==> src/rtl/cpu_sequencer.sv <==
// cpu_sequencer: multicycle IF/DE/RF/EX/WB sequencer for the five-stage core.
// It owns the shared memory handshake, enforces a bounded memory wait,
// honours halt instructions and stop requests at instruction boundaries,
// and counts retired instructions. All outputs are flops loaded from the
// next-state decode, so they track the state register cycle for cycle and
// clear asynchronously with p_reset.

module cpu_sequencer #(
  parameter int CNT_W    = 16,
  parameter int WAIT_MAX = 15,
  parameter int TO_W     = 4
) (
  input  logic             m_clock,
  input  logic             p_reset,
  input  logic             start,
  input  logic             stop,
  input  logic             mem_ack,
  input  logic             is_mem,
  input  logic             is_store,
  input  logic             is_halt,
  output logic             en_if,
  output logic             en_de,
  output logic             en_rf,
  output logic             en_ex,
  output logic             en_wb,
  output logic             mem_req,
  output logic             mem_we,
  output logic             busy,
  output logic             halted,
  output logic             timeout_err,
  output logic [CNT_W-1:0] retired,
  output logic [2:0]       state
);

  typedef enum logic [2:0] {
    S_IDLE = 3'd0,
    S_IF   = 3'd1,
    S_DE   = 3'd2,
    S_RF   = 3'd3,
    S_EX   = 3'd4,
    S_WB   = 3'd5,
    S_HALT = 3'd6,
    S_ERR  = 3'd7
  } state_t;

  state_t           state_r;
  state_t           next_s;
  logic [TO_W-1:0]  wait_r;
  logic [TO_W-1:0]  wait_nxt_s;
  logic             stop_pend_r;
  logic             stop_pend_nxt_s;
  logic             mem_f_r;
  logic             mem_f_nxt_s;
  logic             st_f_r;
  logic             st_f_nxt_s;
  logic             retire_s;
  logic             wait_expired_s;
  logic [CNT_W-1:0] retired_r;

  // True for the five pipeline stages that make up an instruction in flight.
  function automatic logic is_busy_state(input state_t s);
    logic b;
    case (s)
      S_IF, S_DE, S_RF, S_EX, S_WB: b = 1'b1;
      default:                      b = 1'b0;
    endcase
    return b;
  endfunction

  assign wait_expired_s = (wait_r == TO_W'(WAIT_MAX));

  // Next-state, wait-counter, stop-pending and decode-flag logic.
  always_comb begin
    next_s          = state_r;
    wait_nxt_s      = wait_r;
    stop_pend_nxt_s = stop_pend_r;
    mem_f_nxt_s     = mem_f_r;
    st_f_nxt_s      = st_f_r;
    retire_s        = 1'b0;

    case (state_r)
      S_IDLE: begin
        if (start) begin
          next_s = S_IF;
        end else begin
          next_s = S_IDLE;
        end
      end
      S_IF: begin
        // Ack wins over an expiring wait in the same cycle.
        if (mem_ack) begin
          next_s = S_DE;
        end else if (wait_expired_s) begin
          next_s = S_ERR;
        end else begin
          wait_nxt_s = wait_r + TO_W'(1);
        end
      end
      S_DE: begin
        mem_f_nxt_s = is_mem;
        st_f_nxt_s  = is_store;
        if (is_halt) begin
          next_s   = S_HALT;
          retire_s = 1'b1;
        end else begin
          next_s = S_RF;
        end
      end
      S_RF: begin
        next_s = S_EX;
      end
      S_EX: begin
        next_s = S_WB;
      end
      S_WB: begin
        if (!mem_f_r || mem_ack) begin
          retire_s = 1'b1;
          // A stop arriving in the completion cycle itself still counts.
          if (stop_pend_r || stop) begin
            next_s = S_HALT;
          end else begin
            next_s = S_IF;
          end
        end else if (wait_expired_s) begin
          next_s = S_ERR;
        end else begin
          wait_nxt_s = wait_r + TO_W'(1);
        end
      end
      S_HALT: begin
        if (start) begin
          next_s = S_IF;
        end else begin
          next_s = S_HALT;
        end
      end
      S_ERR: begin
        next_s = S_ERR;
      end
      default: begin
        next_s = S_IDLE;
      end
    endcase

    // Stop is remembered while busy and only acted on at WB completion.
    if (is_busy_state(state_r) && stop) begin
      stop_pend_nxt_s = 1'b1;
    end else begin
      stop_pend_nxt_s = stop_pend_nxt_s;
    end

    // Entering HALT consumes any pending stop.
    if (next_s == S_HALT) begin
      stop_pend_nxt_s = 1'b0;
    end else begin
      stop_pend_nxt_s = stop_pend_nxt_s;
    end

    // Each stage starts its memory wait budget from zero.
    if (next_s != state_r) begin
      wait_nxt_s = {TO_W{1'b0}};
    end else begin
      wait_nxt_s = wait_nxt_s;
    end
  end

  // State register, wait counter, pending stop and latched decode flags.
  always_ff @(posedge m_clock or negedge p_reset) begin
    if (!p_reset) begin
      state_r     <= S_IDLE;
      wait_r      <= {TO_W{1'b0}};
      stop_pend_r <= 1'b0;
      mem_f_r     <= 1'b0;
      st_f_r      <= 1'b0;
    end else begin
      state_r     <= next_s;
      wait_r      <= wait_nxt_s;
      stop_pend_r <= stop_pend_nxt_s;
      mem_f_r     <= mem_f_nxt_s;
      st_f_r      <= st_f_nxt_s;
    end
  end

  // Retired-instruction counter; wraps silently.
  always_ff @(posedge m_clock or negedge p_reset) begin
    if (!p_reset) begin
      retired_r <= {CNT_W{1'b0}};
    end else if (retire_s) begin
      retired_r <= retired_r + CNT_W'(1);
    end else begin
      retired_r <= retired_r;
    end
  end

  // Registered output decode, loaded from the state being entered.
  always_ff @(posedge m_clock or negedge p_reset) begin
    if (!p_reset) begin
      en_if       <= 1'b0;
      en_de       <= 1'b0;
      en_rf       <= 1'b0;
      en_ex       <= 1'b0;
      en_wb       <= 1'b0;
      mem_req     <= 1'b0;
      mem_we      <= 1'b0;
      busy        <= 1'b0;
      halted      <= 1'b0;
      timeout_err <= 1'b0;
    end else begin
      en_if       <= (next_s == S_IF);
      en_de       <= (next_s == S_DE);
      en_rf       <= (next_s == S_RF);
      en_ex       <= (next_s == S_EX);
      en_wb       <= (next_s == S_WB);
      mem_req     <= (next_s == S_IF) || ((next_s == S_WB) && mem_f_nxt_s);
      mem_we      <= (next_s == S_WB) && mem_f_nxt_s && st_f_nxt_s;
      busy        <= is_busy_state(next_s);
      halted      <= (next_s == S_HALT);
      timeout_err <= (next_s == S_ERR);
    end
  end

  assign retired = retired_r;
  assign state   = state_r;

  cpu_sequencer_chk u_chk (
    .m_clock     (m_clock),
    .p_reset     (p_reset),
    .en          ({en_wb, en_ex, en_rf, en_de, en_if}),
    .mem_req     (mem_req),
    .mem_we      (mem_we),
    .busy        (busy),
    .halted      (halted),
    .timeout_err (timeout_err)
  );

endmodule

// Structural invariants of the sequencer outputs.
module cpu_sequencer_chk (
  input logic       m_clock,
  input logic       p_reset,
  input logic [4:0] en,
  input logic       mem_req,
  input logic       mem_we,
  input logic       busy,
  input logic       halted,
  input logic       timeout_err
);

  a_en_onehot: assert property (@(posedge m_clock) disable iff (!p_reset) $onehot0(en));
  a_we_req:    assert property (@(posedge m_clock) disable iff (!p_reset) mem_we |-> mem_req);
  a_busy_en:   assert property (@(posedge m_clock) disable iff (!p_reset) busy == (en != 5'd0));
  a_modes:     assert property (@(posedge m_clock) disable iff (!p_reset)
                                $onehot0({busy, halted, timeout_err}));

endmodule
==> config.mk <==
export PLATFORM = asap7
export DESIGN_NAME = cpu_sequencer
export DESIGN_NICKNAME = d
export VERILOG_FILES = /design/src/rtl/cpu_sequencer.sv
export SDC_FILE = /design/constraint.sdc
export NUM_CORES = 1
export LEC_CHECK = 0
export BUFFER_PORTS_ARGS = -buffer_cell BUFx2_ASAP7_75t_R
export CAP_MARGIN = 0
export CELL_PAD_IN_SITES_DETAIL_PLACEMENT = 1
export CELL_PAD_IN_SITES_GLOBAL_PLACEMENT = 1
export CORE_AREA = 1 1 11.6 11.8
export CORNER = WC
export CTS_BUF_LIST = BUFx4_ASAP7_75t_R
export DETAILED_ROUTE_END_ITERATION = 16
export DIE_AREA = 0 0 12.6 12.8
export PLACE_DENSITY = 0.55
export SLEW_MARGIN = 20
export SYNTH_ARGS = -nofsm -noshare
export SYNTH_HDL_FRONTEND = slang
export SYNTH_SLANG_ARGS = --single-unit
==> constraint.sdc <==
# times in ps, capacitances in fF
create_clock -name m_clock -period 520 [get_ports m_clock]
set_input_delay 26 -clock m_clock [delete_from_list [all_inputs] [get_ports m_clock]]
set_output_delay 26 -clock m_clock [all_outputs]
set_load 1 [all_outputs]
==> flow_summary.html, run 1 <==
<table>
<tr><th>Metric</th><th>Value</th></tr>
<tr><th colspan="2">Outcome</th></tr>
<tr><td>Status</td><td>finished, final reports clean</td></tr>
<tr><th colspan="2">Setup path</th></tr>
<tr><td>Startpoint class of the critical path</td><td>flip-flop</td></tr>
<tr><td>Top delay family on crit path</td><td>simple AND/OR/NAND/NOR gates</td></tr>
<tr><td>CP Buf/Inv Count</td><td>0</td></tr>
<tr><td>Kind of end point of the critical path</td><td>flip-flop</td></tr>
<tr><td>Data arrival, critical path</td><td>510 ps</td></tr>
<tr><td>Ordered cell list for the critical path</td><td>OR4x2, OR5x1, AO21x1, OR4x1, XNOR2x1</td></tr>
<tr><td>Required time of the worst setup path</td><td>~570 ps</td></tr>
<tr><td>Crit path max-delay cell type</td><td>DFFASRHQNx1</td></tr>
<tr><td>Largest fanout on the critical path</td><td>8</td></tr>
<tr><td>Delay contributed by the slowest stage of the critical path</td><td>119 ps</td></tr>
<tr><td>Critical path start-end classification</td><td>reg -&gt; reg</td></tr>
<tr><th colspan="2">Pwr</th></tr>
<tr><td>Total leakage power</td><td>0.374 uW</td></tr>
<tr><td>Portion of total power attributed to the clock network</td><td>0.373</td></tr>
<tr><td>Reported net switching power</td><td>about 28 uW</td></tr>
<tr><td>Switching share of power</td><td>0.301</td></tr>
<tr><td>Share of total power in combinational logic</td><td>0.120</td></tr>
<tr><td>Worst IR drop on VDD</td><td>a little under 1 mV</td></tr>
<tr><td>Int Power</td><td>about 65 uW</td></tr>
<tr><td>Sequential share of power</td><td>0.507</td></tr>
<tr><td>Power density of the placed cells</td><td>between 2000 and 3000 nW/um2</td></tr>
<tr><th colspan="2">Global route</th></tr>
<tr><td>GR Util All Layers</td><td>0.0458</td></tr>
<tr><td>GRT overflow</td><td>0</td></tr>
<tr><td>Wire length of the first global-routing pass</td><td>between 900 and 1000 um</td></tr>
<tr><td>Via count of the first global-routing pass</td><td>around 1.9k</td></tr>
<tr><td>Pin count of the biggest net entering global routing</td><td>23</td></tr>
<tr><th colspan="2">Timing</th></tr>
<tr><td>Total count of max-transition violations in the final report</td><td>0</td></tr>
<tr><td>Sum Neg Setup Slack</td><td>0 ps</td></tr>
<tr><td>Max Clock Freq</td><td>between 2 and 2.5 GHz</td></tr>
<tr><td>Hold WS</td><td>6.70 ps</td></tr>
<tr><td>Final setup violation count</td><td>0</td></tr>
<tr><td>Ratio of final minimum period to clock period</td><td>0.885</td></tr>
<tr><td>Slew margin rel.</td><td>0.527</td></tr>
<tr><td>Final hold vios</td><td>0</td></tr>
<tr><td>Clk_skew</td><td>between 4 and 5 ps</td></tr>
<tr><td>Worst-margin pin slew</td><td>between 150 and 200 ps</td></tr>
<tr><td>Final Critical Period</td><td>between 400 and 500 ps</td></tr>
<tr><td>RSZ-0062 raised after global routing</td><td>false</td></tr>
<tr><th colspan="2">Routing</th></tr>
<tr><td>DRT Pass-1 Iters</td><td>2</td></tr>
<tr><td>Routed length per instance</td><td>about 1.6 um</td></tr>
<tr><td>Detailed-route vias per instance</td><td>5.56</td></tr>
<tr><td>Final wirelength</td><td>585 um</td></tr>
<tr><td>DRC violations left</td><td>0</td></tr>
<tr><td>Count of antenna-violating nets left after detailed routing</td><td>0</td></tr>
<tr><td>Via count</td><td>between 1.5k and 2k</td></tr>
<tr><td>Violation count after the first detailed-route iteration</td><td>19</td></tr>
<tr><th colspan="2">Placement</th></tr>
<tr><td>IO buf count</td><td>36</td></tr>
<tr><td>Final GP Congestion</td><td>between 0.4 and 0.5</td></tr>
<tr><td>Placed wire-length estimate</td><td>453 um</td></tr>
<tr><th colspan="2">Clocking</th></tr>
<tr><td>Number of clock buffers inserted by TritonCTS</td><td>5</td></tr>
<tr><td>Clock-pin slew on the worst setup and hold paths</td><td>between 30 and 40 ps</td></tr>
<tr><td>Clock tree from TritonCTS</td><td>done</td></tr>
<tr><td>H-tree level count</td><td>2</td></tr>
<tr><td>Post-CTS sizing</td><td>0</td></tr>
<tr><td>Setup Buffers After CTS</td><td>0</td></tr>
<tr><td>Hold buffers post-CTS</td><td>4</td></tr>
<tr><td>Clock latency at the later pin of the worst-skew pair</td><td>around 80 ps</td></tr>
<tr><td>Cell chosen for the clock root</td><td>BUFx4</td></tr>
<tr><td>Clk sink count</td><td>36</td></tr>
<tr><td>Clock Tree Buf Depth</td><td>2</td></tr>
<tr><th colspan="2">Final layout</th></tr>
<tr><td>Largest register FFs</td><td>16</td></tr>
<tr><td>Fill cell count</td><td>approximately 660</td></tr>
<tr><td>Synth-to-layout area growth</td><td>25.4%</td></tr>
<tr><td>Final #Nets</td><td>~290</td></tr>
<tr><td>Antenna cell count</td><td>0</td></tr>
<tr><td>Fraction of final layout cells sized beyond drive strength 1</td><td>0.378</td></tr>
<tr><th colspan="2">Synth</th></tr>
<tr><td>Fraction of synthesized cell area taken by the top area cell type</td><td>0.477</td></tr>
<tr><td>Post-Synthesis Cell Area</td><td>about 29 um2</td></tr>
<tr><td>Count of distinct cell types in the synthesized netlist</td><td>34</td></tr>
<tr><td>Top cell type by total area after synthesis</td><td>DFFASRHQNx1</td></tr>
<tr><td>Sequential area share after synthesis</td><td>0.477</td></tr>
<tr><td>Synthesized netlist cell count</td><td>roughly 200</td></tr>
<tr><td>Leading cell types by total area after synthesis</td><td>DFFASRHQNx1, XNOR2x2, INVx1, OR3x1, XNOR2x1</td></tr>
<tr><td>Number of flip-flops and latches in the synthesized netlist</td><td>36</td></tr>
<tr><td>Post-Synthesis Mean Instance Area</td><td>between 0.1 and 0.15 um2</td></tr>
<tr><td>Total number of yosys warnings</td><td>1</td></tr>
<tr><th colspan="2">Job</th></tr>
<tr><td>Maximum Capacitance Violations</td><td>0</td></tr>
<tr><th colspan="2">Die</th></tr>
<tr><td>Area of the core region</td><td>~110 um2</td></tr>
<tr><td>Horizontal die dimension</td><td>between 10 and 15 um</td></tr>
<tr><td>Die height</td><td>about 13 um</td></tr>
<tr><td>Total Die Area</td><td>between 150 and 200 um2</td></tr>
<tr><td>IO Count</td><td>37</td></tr>
<tr><td>Site Rows</td><td>39</td></tr>
<tr><td>Initial standard-cell utilization of the core</td><td>0.258</td></tr>
<tr><th colspan="2">Min path</th></tr>
<tr><td>Worst hold-check path type</td><td>in -&gt; async</td></tr>
</table>
## cell usage after synthesis
library cell and count:
NOR3x1 1, AND3x1 8, INVx2 4, OR5x1 2, OR4x2 6, NAND2x1 5, BUFx3 1, OA211x2 3
OR4x1 6, INVx1 35, AND4x1 6, AND5x1 1, AOI211x1 1, OR5x2 1, OA21x2 7, BUFx6f 1
TIEHIx1 1, OA33x2 1, OAI21x1 4, XNOR2x1 5, INVx4 1, AOI21x1 2, AOI22x1 1, AO21x1 9
OA31x2 1, XOR2x2 3, OR2x2 5, NOR2x1 2, OR3x1 12, AND2x2 9, DFFASRHQNx1 36, BUFx2 5
XNOR2x2 10, AO32x1 1
## per-stage QoR
step	utilization	std cells	area, um2	setup WS [ps]	total power [uW]
6_report	0.323	356	35.9	59.7	94.0
5_1_grt	0.323	356	35.9	48.7	98.1
4_1_cts	0.323	356	35.9	59.3	95.7
3_5_place_dp	0.315	345	34.9	62.3	60.0
3_3_place_gp	0.315	345	34.9	62.2	59.9
2_1_floorplan	-	231	30.1	75.1	55.1
## placed cells by master, fill, tap and decap left out
cell type | netlist | layout
BUFx4 | 0 | 5
AO21x1 | 9 | 9
DFFASRHQNx1 | 36 | 36
OR2x2 | 5 | 5
OR4x2 | 6 | 6
OA31x2 | 1 | 1
AND2x2 | 9 | 9
AOI21x1 | 2 | 2
OA211x2 | 3 | 3
XNOR2x2 | 10 | 10
XOR2x2 | 3 | 3
OR4x1 | 6 | 6
INVx2 | 4 | 6
OR5x2 | 1 | 1
OA21x2 | 7 | 7
XNOR2x1 | 5 | 5
OAI21x1 | 4 | 4
OR5x1 | 2 | 2
BUFx2 | 5 | 47
OA33x2 | 1 | 1
NAND2x1 | 5 | 5
AND5x1 | 1 | 1
NOR3x1 | 1 | 1
AND3x1 | 8 | 8
OR3x1 | 12 | 12
AOI211x1 | 1 | 1
NOR2x1 | 2 | 2
TIEHIx1 | 1 | 36
INVx1 | 35 | 35
AND4x1 | 6 | 6
AO32x1 | 1 | 1
AOI22x1 | 1 | 1
INVx4 | 1 | 1
## tightest hold or removal path, delay by kind of cell
family | cells | cell delay (ps)
buffers and inverters | 3 | 107
## power by group through the flow
stage	Sequential (uW)	Combinational (uW)	Clock, uW
global route	47.7	12.2	38.2
floorplan	48.8	6.30	0
finish	47.7	11.3	35.1
CTS	47.7	11.5	36.6
detailed placement	49.0	11.0	0
global placement	49.0	11.0	0
## cell type report
class                   instances  area [um2]  share of cell area
clock buffers                   5       0.510              0.0142
tie cells                      36        1.57              0.0439
multi-input cells             112        12.5               0.348
clock inverters                 2       0.117             0.00325
well taps                      78        2.27              0.0634
flip-flops and latches         36        13.6               0.380
inverters                      40        1.85              0.0516
repair buffers                 47        3.43              0.0955
## layer usage
metal | global-route usage | wire [um] | vias up
M7 | 0 | 0 | -
M3 | 0.0883 | 282 | 75
M1 | - | - | 768
M2 | 0.105 | 251 | 1114
M6 | 0 | 0 | 0
M4 | 0.0177 | 36 | 22
M5 | 0.0127 | 14 | 0
## cell families after synthesis
group	Yosys count	share of synthesized area
xor gates and xnor gates	18	0.103
DFF	36	0.477
buffers and inverters	47	0.0856
AOI/OAI and AO/OA	30	0.117
other	1	0.00153
and+or+nand+nor	64	0.215
## path summary, 6_finish.rpt
kind	cells past startpoint	endpoint	slack (ps)	start
max	5	retired[15]	60	retired[1]
min	3	en_wb	7	p_reset
max reg2reg	5	retired[15]	60	retired[1]
min reg2reg	2	retired[15]	101	retired[15]
max in group asynchronous	3	retired[15]	459	p_reset
min in group m_clock	3	en_de	11	mem_ack
(Power assumes the default switching activity.)
==> inputs of run 2 (changes only) <==
--- a/config.mk
+++ b/config.mk
@@ -7,7 +7,7 @@
 export LEC_CHECK = 0
 export BUFFER_PORTS_ARGS = -buffer_cell BUFx2_ASAP7_75t_R
 export CAP_MARGIN = 0
-export CELL_PAD_IN_SITES_DETAIL_PLACEMENT = 1
+export CELL_PAD_IN_SITES_DETAIL_PLACEMENT = 0
 export CELL_PAD_IN_SITES_GLOBAL_PLACEMENT = 1
 export CORE_AREA = 1 1 11.6 11.8
 export CORNER = WC
==> constraint.sdc (replaced) <==
# times in ps, capacitances in fF
create_clock -name m_clock -period 440 [get_ports m_clock]
set_input_delay 22 -clock m_clock [delete_from_list [all_inputs] [get_ports m_clock]]
set_output_delay 22 -clock m_clock [all_outputs]
set_load 1 [all_outputs]
==> flow_summary.html, run 2 (synthesized netlist as in run 1, its figures left out) <==
<table>
<tr><th>Metric</th><th>Value</th></tr>
<tr><th colspan="2">Clocking</th></tr>
<tr><td>H-tree level count</td><td>2</td></tr>
<tr><td>Post-CTS sizing</td><td>0</td></tr>
<tr><td>Cell chosen for the clock root</td><td>BUFx4</td></tr>
<tr><td>Clk sink count</td><td>36</td></tr>
<tr><td>Clock tree from TritonCTS</td><td>done</td></tr>
<tr><td>Clock-pin slew on the worst setup and hold paths</td><td>approximately 34 ps</td></tr>
<tr><td>Clock Tree Buf Depth</td><td>2</td></tr>
<tr><td>Clock latency at the later pin of the worst-skew pair</td><td>about 80 ps</td></tr>
<tr><td>Number of clock buffers inserted by TritonCTS</td><td>5</td></tr>
<tr><th colspan="2">Global route</th></tr>
<tr><td>Pin count of the biggest net entering global routing</td><td>22</td></tr>
<tr><td>GR Util All Layers</td><td>0.0436</td></tr>
<tr><td>GRT overflow</td><td>0</td></tr>
<tr><td>Via count of the first global-routing pass</td><td>approximately 1.9k</td></tr>
<tr><td>Wire length of the first global-routing pass</td><td>903 um</td></tr>
<tr><th colspan="2">Outcome</th></tr>
<tr><td>Status</td><td>finished, final reports clean</td></tr>
<tr><th colspan="2">Setup path</th></tr>
<tr><td>Startpoint of the worst-slack reg-to-reg timing path</td><td>wait_r[2]</td></tr>
<tr><td>Data arrival, critical path</td><td>a little under 500 ps</td></tr>
<tr><td>Critical path start-end classification</td><td>reg -&gt; reg</td></tr>
<tr><td>Required time of the worst setup path</td><td>between 400 and 500 ps</td></tr>
<tr><td>Crit path max-delay cell type</td><td>DFFASRHQNx1</td></tr>
<tr><td>R2r endpoint</td><td>mem_we</td></tr>
<tr><td>Reg2reg setup slack</td><td>~12 ps</td></tr>
<tr><td>Worst setup path endpoint</td><td>mem_we</td></tr>
<tr><td>Launch point of the critical path</td><td>wait_r[2]</td></tr>
<tr><td>Startpoint class of the critical path</td><td>flip-flop</td></tr>
<tr><td>Delay contributed by the slowest stage of the critical path</td><td>104 ps</td></tr>
<tr><td>Largest fanout on the critical path</td><td>6</td></tr>
<tr><td>Ordered cell list for the critical path</td><td>OR5x1, AND2x2, AO21x1, OA21x2, INVx2, AND5x1</td></tr>
<tr><td>Kind of end point of the critical path</td><td>flip-flop</td></tr>
<tr><td>Depth of the most critical reg-to-reg path</td><td>6</td></tr>
<tr><th colspan="2">Timing</th></tr>
<tr><td>Ratio of final minimum period to clock period</td><td>0.972</td></tr>
<tr><td>Max Clock Freq</td><td>2.34 GHz</td></tr>
<tr><td>Final hold vios</td><td>0</td></tr>
<tr><td>RSZ-0062 raised after global routing</td><td>false</td></tr>
<tr><td>Total count of max-transition violations in the final report</td><td>0</td></tr>
<tr><td>Sum Neg Setup Slack</td><td>0 ps</td></tr>
<tr><td>Clk_skew</td><td>about 6.1 ps</td></tr>
<tr><td>Slew margin rel.</td><td>0.539</td></tr>
<tr><td>Final setup violation count</td><td>0</td></tr>
<tr><td>Worst-margin pin slew</td><td>between 100 and 150 ps</td></tr>
<tr><td>Final Critical Period</td><td>about 430 ps</td></tr>
<tr><th colspan="2">Pwr</th></tr>
<tr><td>Worst IR drop on VDD</td><td>approximately 1.3 mV</td></tr>
<tr><td>Total leakage power</td><td>between 0.4 and 0.5 uW</td></tr>
<tr><td>Power density of the placed cells</td><td>~3100 nW/um2</td></tr>
<tr><th colspan="2">Placement</th></tr>
<tr><td>Placed wire-length estimate</td><td>440 um</td></tr>
<tr><td>IO buf count</td><td>36</td></tr>
<tr><td>Final GP Congestion</td><td>0.497</td></tr>
<tr><td>Count of placed standard cells including taps</td><td>between 300 and 400</td></tr>
<tr><th colspan="2">Min path</th></tr>
<tr><td>Worst hold-check path type</td><td>in -&gt; reg</td></tr>
<tr><td>Hold Crit Start</td><td>mem_ack</td></tr>
<tr><th colspan="2">Die</th></tr>
<tr><td>Horizontal die dimension</td><td>between 10 and 15 um</td></tr>
<tr><td>Initial standard-cell utilization of the core</td><td>0.258</td></tr>
<tr><td>Die height</td><td>roughly 13 um</td></tr>
<tr><td>Area of the core region</td><td>111 um2</td></tr>
<tr><td>Site Rows</td><td>39</td></tr>
<tr><td>IO Count</td><td>37</td></tr>
<tr><td>Total Die Area</td><td>between 150 and 200 um2</td></tr>
<tr><th colspan="2">Final layout</th></tr>
<tr><td>Finished Core Util</td><td>0.336</td></tr>
<tr><td>Antenna cell count</td><td>0</td></tr>
<tr><td>Most frequent standard cell in the layout excluding fill and tap cells</td><td>BUFx2</td></tr>
<tr><td>Largest register FFs</td><td>16</td></tr>
<tr><td>Final cell count without fillers</td><td>~370</td></tr>
<tr><td>Fraction of final layout cells sized beyond drive strength 1</td><td>0.410</td></tr>
<tr><td>Synth-to-layout area growth</td><td>30.1%</td></tr>
<tr><td>Most frequent cells in the layout</td><td>BUFx2, DFFASRHQNx1, TIEHIx1, INVx1, OR3x1</td></tr>
<tr><td>Final #Nets</td><td>300</td></tr>
<tr><th colspan="2">Routing</th></tr>
<tr><td>DRT Pass-1 Iters</td><td>2</td></tr>
<tr><td>Via count</td><td>2039</td></tr>
<tr><td>Count of antenna-violating nets left after detailed routing</td><td>0</td></tr>
<tr><td>Final wirelength</td><td>571 um</td></tr>
<tr><td>Routed length per instance</td><td>1.54 um</td></tr>
<tr><td>Detailed-route vias per instance</td><td>about 5.5</td></tr>
<tr><td>Violation count after the first detailed-route iteration</td><td>18</td></tr>
<tr><td>DRC violations left</td><td>0</td></tr>
<tr><th colspan="2">Job</th></tr>
<tr><td>Maximum Capacitance Violations</td><td>0</td></tr>
</table>
-- run 2: cell types whose count changed in the layout (fill, tap and decap cells not counted) --
cell and delta:
INVx4 +1, BUFx6f +2, INVx3 +1, BUFx2 +7, BUFx3 +5, INVx2 -1
-- run 2: how the worst min path moves through the flow --
stage	end	depth (start not counted)
global placement	timeout_err	1
finish	en_de	3
detailed placement	timeout_err	1
floorplan	busy	0
global route	st_f_r	3
CTS	st_f_r	3
-- run 2: area by class of cell --
cell class / instances / area [um2]
Inverter: 40 / 1.85
Clock buffer: 5 / 0.510
Tie cell: 36 / 1.57
Sequential cell: 36 / 13.6
Timing Repair Buffer: 61 / 4.67
Tap cell: 78 / 2.27
Clock inverter: 3 / 0.219
Multi-Input combinational cell: 112 / 12.5
Fill cell: 600 / 73.7
-- run 2: per-stage QoR --
stage               setup slack (ps)  power [uW]  hold WS, ps  area [um2]
detailed placement              9.67        71.5         56.3        36.0
global placement                13.0        71.5         55.9        36.0
global route                    4.01         120         3.53        37.2
finish                          12.2         115         5.10        37.2
CTS                             3.53         117         5.21        37.1
floorplan                      -4.92        65.1        -6.25        30.1
-- run 2: repair_timing --
action,in CTS,in global routing
setup buffers,0,1
endpoints found under the hold margin,23,0
endpoints found under the setup margin,0,8
hold buffers,5,0
-- run 2: power by group --
part	switching [uW]	internal [uW]	leakage, uW
clock	26.9	18.2	0.0114
combinational	8.01	5.99	0.314
sequential	1.23	54.7	0.0844
total	36.1	78.9	0.409
-- run 2: routing by layer --
metal / vias up / global-route usage / routed length, um / part of all wire
M5: 0 / 0.0133 / 16 / 0.028
M1: 799 / - / - / -
M2: 1147 / 0.0962 / 240 / 0.42
M7: - / 0 / 0 / 0
M4: 20 / 0.0158 / 35 / 0.061
M6: 0 / 0 / 0 / 0
M3: 73 / 0.0875 / 279 / 0.49
-- run 2: worst max-delay path, delay by kind of cell (launching register included) --
kind / cells / cell delay, ps
compound gates: 2 / 79
flops: 1 / 103
buf+inv: 1 / 29
simple gates: 3 / 189
==> inputs of run 3 (changes only) <==
--- a/config.mk
+++ b/config.mk
@@ -14,7 +14,7 @@
 export CTS_BUF_LIST = BUFx4_ASAP7_75t_R
 export DETAILED_ROUTE_END_ITERATION = 16
 export DIE_AREA = 0 0 12.6 12.8
-export PLACE_DENSITY = 0.55
+export PLACE_DENSITY = 0.53
 export SLEW_MARGIN = 20
 export SYNTH_ARGS = -nofsm -noshare
 export SYNTH_HDL_FRONTEND = slang
==> flow_summary.html, run 3 (synthesized netlist as in run 1, its figures left out) <==
<table>
<tr><th>Metric</th><th>Value</th></tr>
<tr><th colspan="2">Clocking</th></tr>
<tr><td>Clock-pin slew on the worst setup and hold paths</td><td>35 ps</td></tr>
<tr><td>Clk sink count</td><td>36</td></tr>
<tr><td>Clock Tree Buf Depth</td><td>2</td></tr>
<tr><td>H-tree level count</td><td>2</td></tr>
<tr><td>Setup Buffers After CTS</td><td>0</td></tr>
<tr><td>Clock tree from TritonCTS</td><td>done</td></tr>
<tr><td>Clock latency at the later pin of the worst-skew pair</td><td>~81 ps</td></tr>
<tr><td>Cell chosen for the clock root</td><td>BUFx4</td></tr>
<tr><td>Number of clock buffers inserted by TritonCTS</td><td>5</td></tr>
<tr><th colspan="2">Pwr</th></tr>
<tr><td>Sequential share of power</td><td>0.481</td></tr>
<tr><td>Portion of total power attributed to the clock network</td><td>0.391</td></tr>
<tr><td>Worst IR drop on VDD</td><td>between 1 and 1.5 mV</td></tr>
<tr><td>Sum of internal, switching and leakage power</td><td>~120 uW</td></tr>
<tr><td>Share of total power in combinational logic</td><td>0.129</td></tr>
<tr><td>Reported net switching power</td><td>36.3 uW</td></tr>
<tr><td>Switching share of power</td><td>0.312</td></tr>
<tr><td>Power density of the placed cells</td><td>about 3100 nW/um2</td></tr>
<tr><td>Total leakage power</td><td>slightly above 0.4 uW</td></tr>
<tr><td>Int Power</td><td>around 80 uW</td></tr>
<tr><th colspan="2">Die</th></tr>
<tr><td>Horizontal die dimension</td><td>around 13 um</td></tr>
<tr><td>Die height</td><td>approximately 13 um</td></tr>
<tr><td>Total Die Area</td><td>161 um2</td></tr>
<tr><td>Initial standard-cell utilization of the core</td><td>0.258</td></tr>
<tr><td>Site Rows</td><td>39</td></tr>
<tr><td>Area of the core region</td><td>between 100 and 150 um2</td></tr>
<tr><td>IO Count</td><td>37</td></tr>
<tr><th colspan="2">Timing</th></tr>
<tr><td>RSZ-0062 raised after global routing</td><td>true</td></tr>
<tr><td>Worst-margin pin slew</td><td>just under 90 ps</td></tr>
<tr><td>Hold WS</td><td>between 3 and 4 ps</td></tr>
<tr><td>Clk_skew</td><td>5.68 ps</td></tr>
<tr><td>Max Clock Freq</td><td>2.34 GHz</td></tr>
<tr><td>Final hold vios</td><td>0</td></tr>
<tr><td>Total count of max-transition violations in the final report</td><td>0</td></tr>
<tr><td>Worst path setup slack after routing</td><td>approximately 13 ps</td></tr>
<tr><td>Slew margin rel.</td><td>0.721</td></tr>
<tr><td>Final setup violation count</td><td>0</td></tr>
<tr><td>Ratio of final minimum period to clock period</td><td>0.971</td></tr>
<tr><td>Final Critical Period</td><td>427 ps</td></tr>
<tr><th colspan="2">Routing</th></tr>
<tr><td>Via count</td><td>roughly 2.0k</td></tr>
<tr><td>Count of antenna-violating nets left after detailed routing</td><td>0</td></tr>
<tr><td>Final wirelength</td><td>569 um</td></tr>
<tr><td>Detailed-route vias per instance</td><td>between 5 and 6</td></tr>
<tr><td>Violation count after the first detailed-route iteration</td><td>14</td></tr>
<tr><td>DRC violations left</td><td>0</td></tr>
<tr><td>Routed length per instance</td><td>1.53 um</td></tr>
<tr><td>DRT Pass-1 Iters</td><td>3</td></tr>
<tr><th colspan="2">Placement</th></tr>
<tr><td>Final GP Congestion</td><td>between 0.4 and 0.5</td></tr>
<tr><td>Placed wire-length estimate</td><td>about 470 um</td></tr>
<tr><td>IO buf count</td><td>36</td></tr>
<tr><td>Placement Setup Slack</td><td>12.2 ps</td></tr>
<tr><th colspan="2">Setup path</th></tr>
<tr><td>Crit path max-delay cell type</td><td>DFFASRHQNx1</td></tr>
<tr><td>Critical path start-end classification</td><td>reg -&gt; reg</td></tr>
<tr><td>Kind of end point of the critical path</td><td>flip-flop</td></tr>
<tr><td>CP Buf/Inv Count</td><td>2</td></tr>
<tr><td>Top delay family on crit path</td><td>simple AND/OR/NAND/NOR gates</td></tr>
<tr><td>Delay contributed by the slowest stage of the critical path</td><td>about 120 ps</td></tr>
<tr><td>Data arrival, critical path</td><td>about 480 ps</td></tr>
<tr><td>Largest fanout on the critical path</td><td>6</td></tr>
<tr><td>Required time of the worst setup path</td><td>493 ps</td></tr>
<tr><td>Startpoint class of the critical path</td><td>flip-flop</td></tr>
<tr><td>Ordered cell list for the critical path</td><td>INVx4, OR4x2, AO21x1, BUFx3, OR3x1, XNOR2x2</td></tr>
<tr><th colspan="2">Final layout</th></tr>
<tr><td>Fill cell count</td><td>approximately 600</td></tr>
<tr><td>Multi-input gate area</td><td>approximately 13 um2</td></tr>
<tr><td>Antenna cell count</td><td>0</td></tr>
<tr><td>Finished Core Util</td><td>0.339</td></tr>
<tr><td>Synth-to-layout area growth</td><td>31.5%</td></tr>
<tr><td>Fraction of final layout cells sized beyond drive strength 1</td><td>0.417</td></tr>
<tr><td>Most frequent cells in the layout</td><td>BUFx2, DFFASRHQNx1, TIEHIx1, INVx1, OR3x1</td></tr>
<tr><td>Flip-flop and latch area</td><td>~14 um2</td></tr>
<tr><td>Most frequent standard cell in the layout excluding fill and tap cells</td><td>BUFx2</td></tr>
<tr><td>Largest register FFs</td><td>16</td></tr>
<tr><td>Final #Nets</td><td>~300</td></tr>
<tr><th colspan="2">Job</th></tr>
<tr><td>Maximum Capacitance Violations</td><td>0</td></tr>
<tr><th colspan="2">Global route</th></tr>
<tr><td>GRT overflow</td><td>0</td></tr>
<tr><td>Pin count of the biggest net entering global routing</td><td>17</td></tr>
<tr><td>Wire length of the first global-routing pass</td><td>959 um</td></tr>
<tr><td>Via count of the first global-routing pass</td><td>a little under 2k</td></tr>
<tr><td>GR Util All Layers</td><td>0.0452</td></tr>
<tr><th colspan="2">Outcome</th></tr>
<tr><td>Status</td><td>finished, final reports clean</td></tr>
<tr><th colspan="2">Min path</th></tr>
<tr><td>Worst hold-check path type</td><td>in -&gt; reg</td></tr>
</table>
## run 3: cell types whose count changed in the layout (fill, tap and decap cells not counted), sizes merged
cell,change
BUF,+2
## run 3: layout make-up
class | instances | area share
sequential | 36 | 0.363
multi-input combinational | 112 | 0.333
timing repair buffer | 63 | 0.133
tap | 78 | 0.0605
inverter | 40 | 0.0492
tie | 36 | 0.0419
clock buffer | 5 | 0.0136
clock inverter | 3 | 0.00620
## run 3: what timing repair did
action / 4_1_cts / 5_1_grt
gates resized for setup: 0 / 3
setup endpoints to repair: 0 / 4
hold buffers: 6 / 0
hold endpoints to repair: 39 / 0
## run 3: final timing paths
path                        startpoint     endpoint  slack [ps]  cells past startpoint
setup / recovery              state[1]   retired[6]          13                      6
hold / removal                 mem_ack        en_de           3                      3
setup reg to reg              state[1]   retired[6]          13                      6
hold reg to reg            retired[15]  retired[15]         100                      2
max in group asynchronous      p_reset   retired[0]         402                      4
min in group asynchronous      p_reset  retired[10]           9                      4
## run 3: tightest hold or removal path, delay by kind of cell
| kind | cells | cell delay, ps |
|---|---|---|
| buffers and inverters | 2 | 59 |
| and+or+nand+nor | 1 | 28 |
## run 3: power groups by stage
stage	logic, uW	clock network [uW]	registers, uW
final	15.0	45.5	56.0
after global routing	16.2	49.9	56.0
after CTS	15.2	47.7	56.0
after detailed placement	14.5	0	57.6
after global placement	13.6	0	57.6
after floorplan	7.40	0	57.7
## run 3: through the flow
stage	instances	setup TNS, ps	instance area (um2)
finish	373	0	37.6
global route	373	-1.05	37.6
CTS	373	0	37.5
detailed placement	359	0	36.3
global placement	357	0	35.9
floorplan	231	-4.92	30.1
## run 3: layer usage
| metal | global-route usage | vias to the layer above | wire length [um] |
|---|---|---|---|
| M2 | 0.105 | 1099 | 239 |
| M1 | - | 803 | - |
| M6 | 0 | 0 | 0 |
| M5 | 0.0112 | 0 | 12 |
| M7 | 0 | - | 0 |
| M3 | 0.0891 | 67 | 283 |
| M4 | 0.0160 | 20 | 34 |
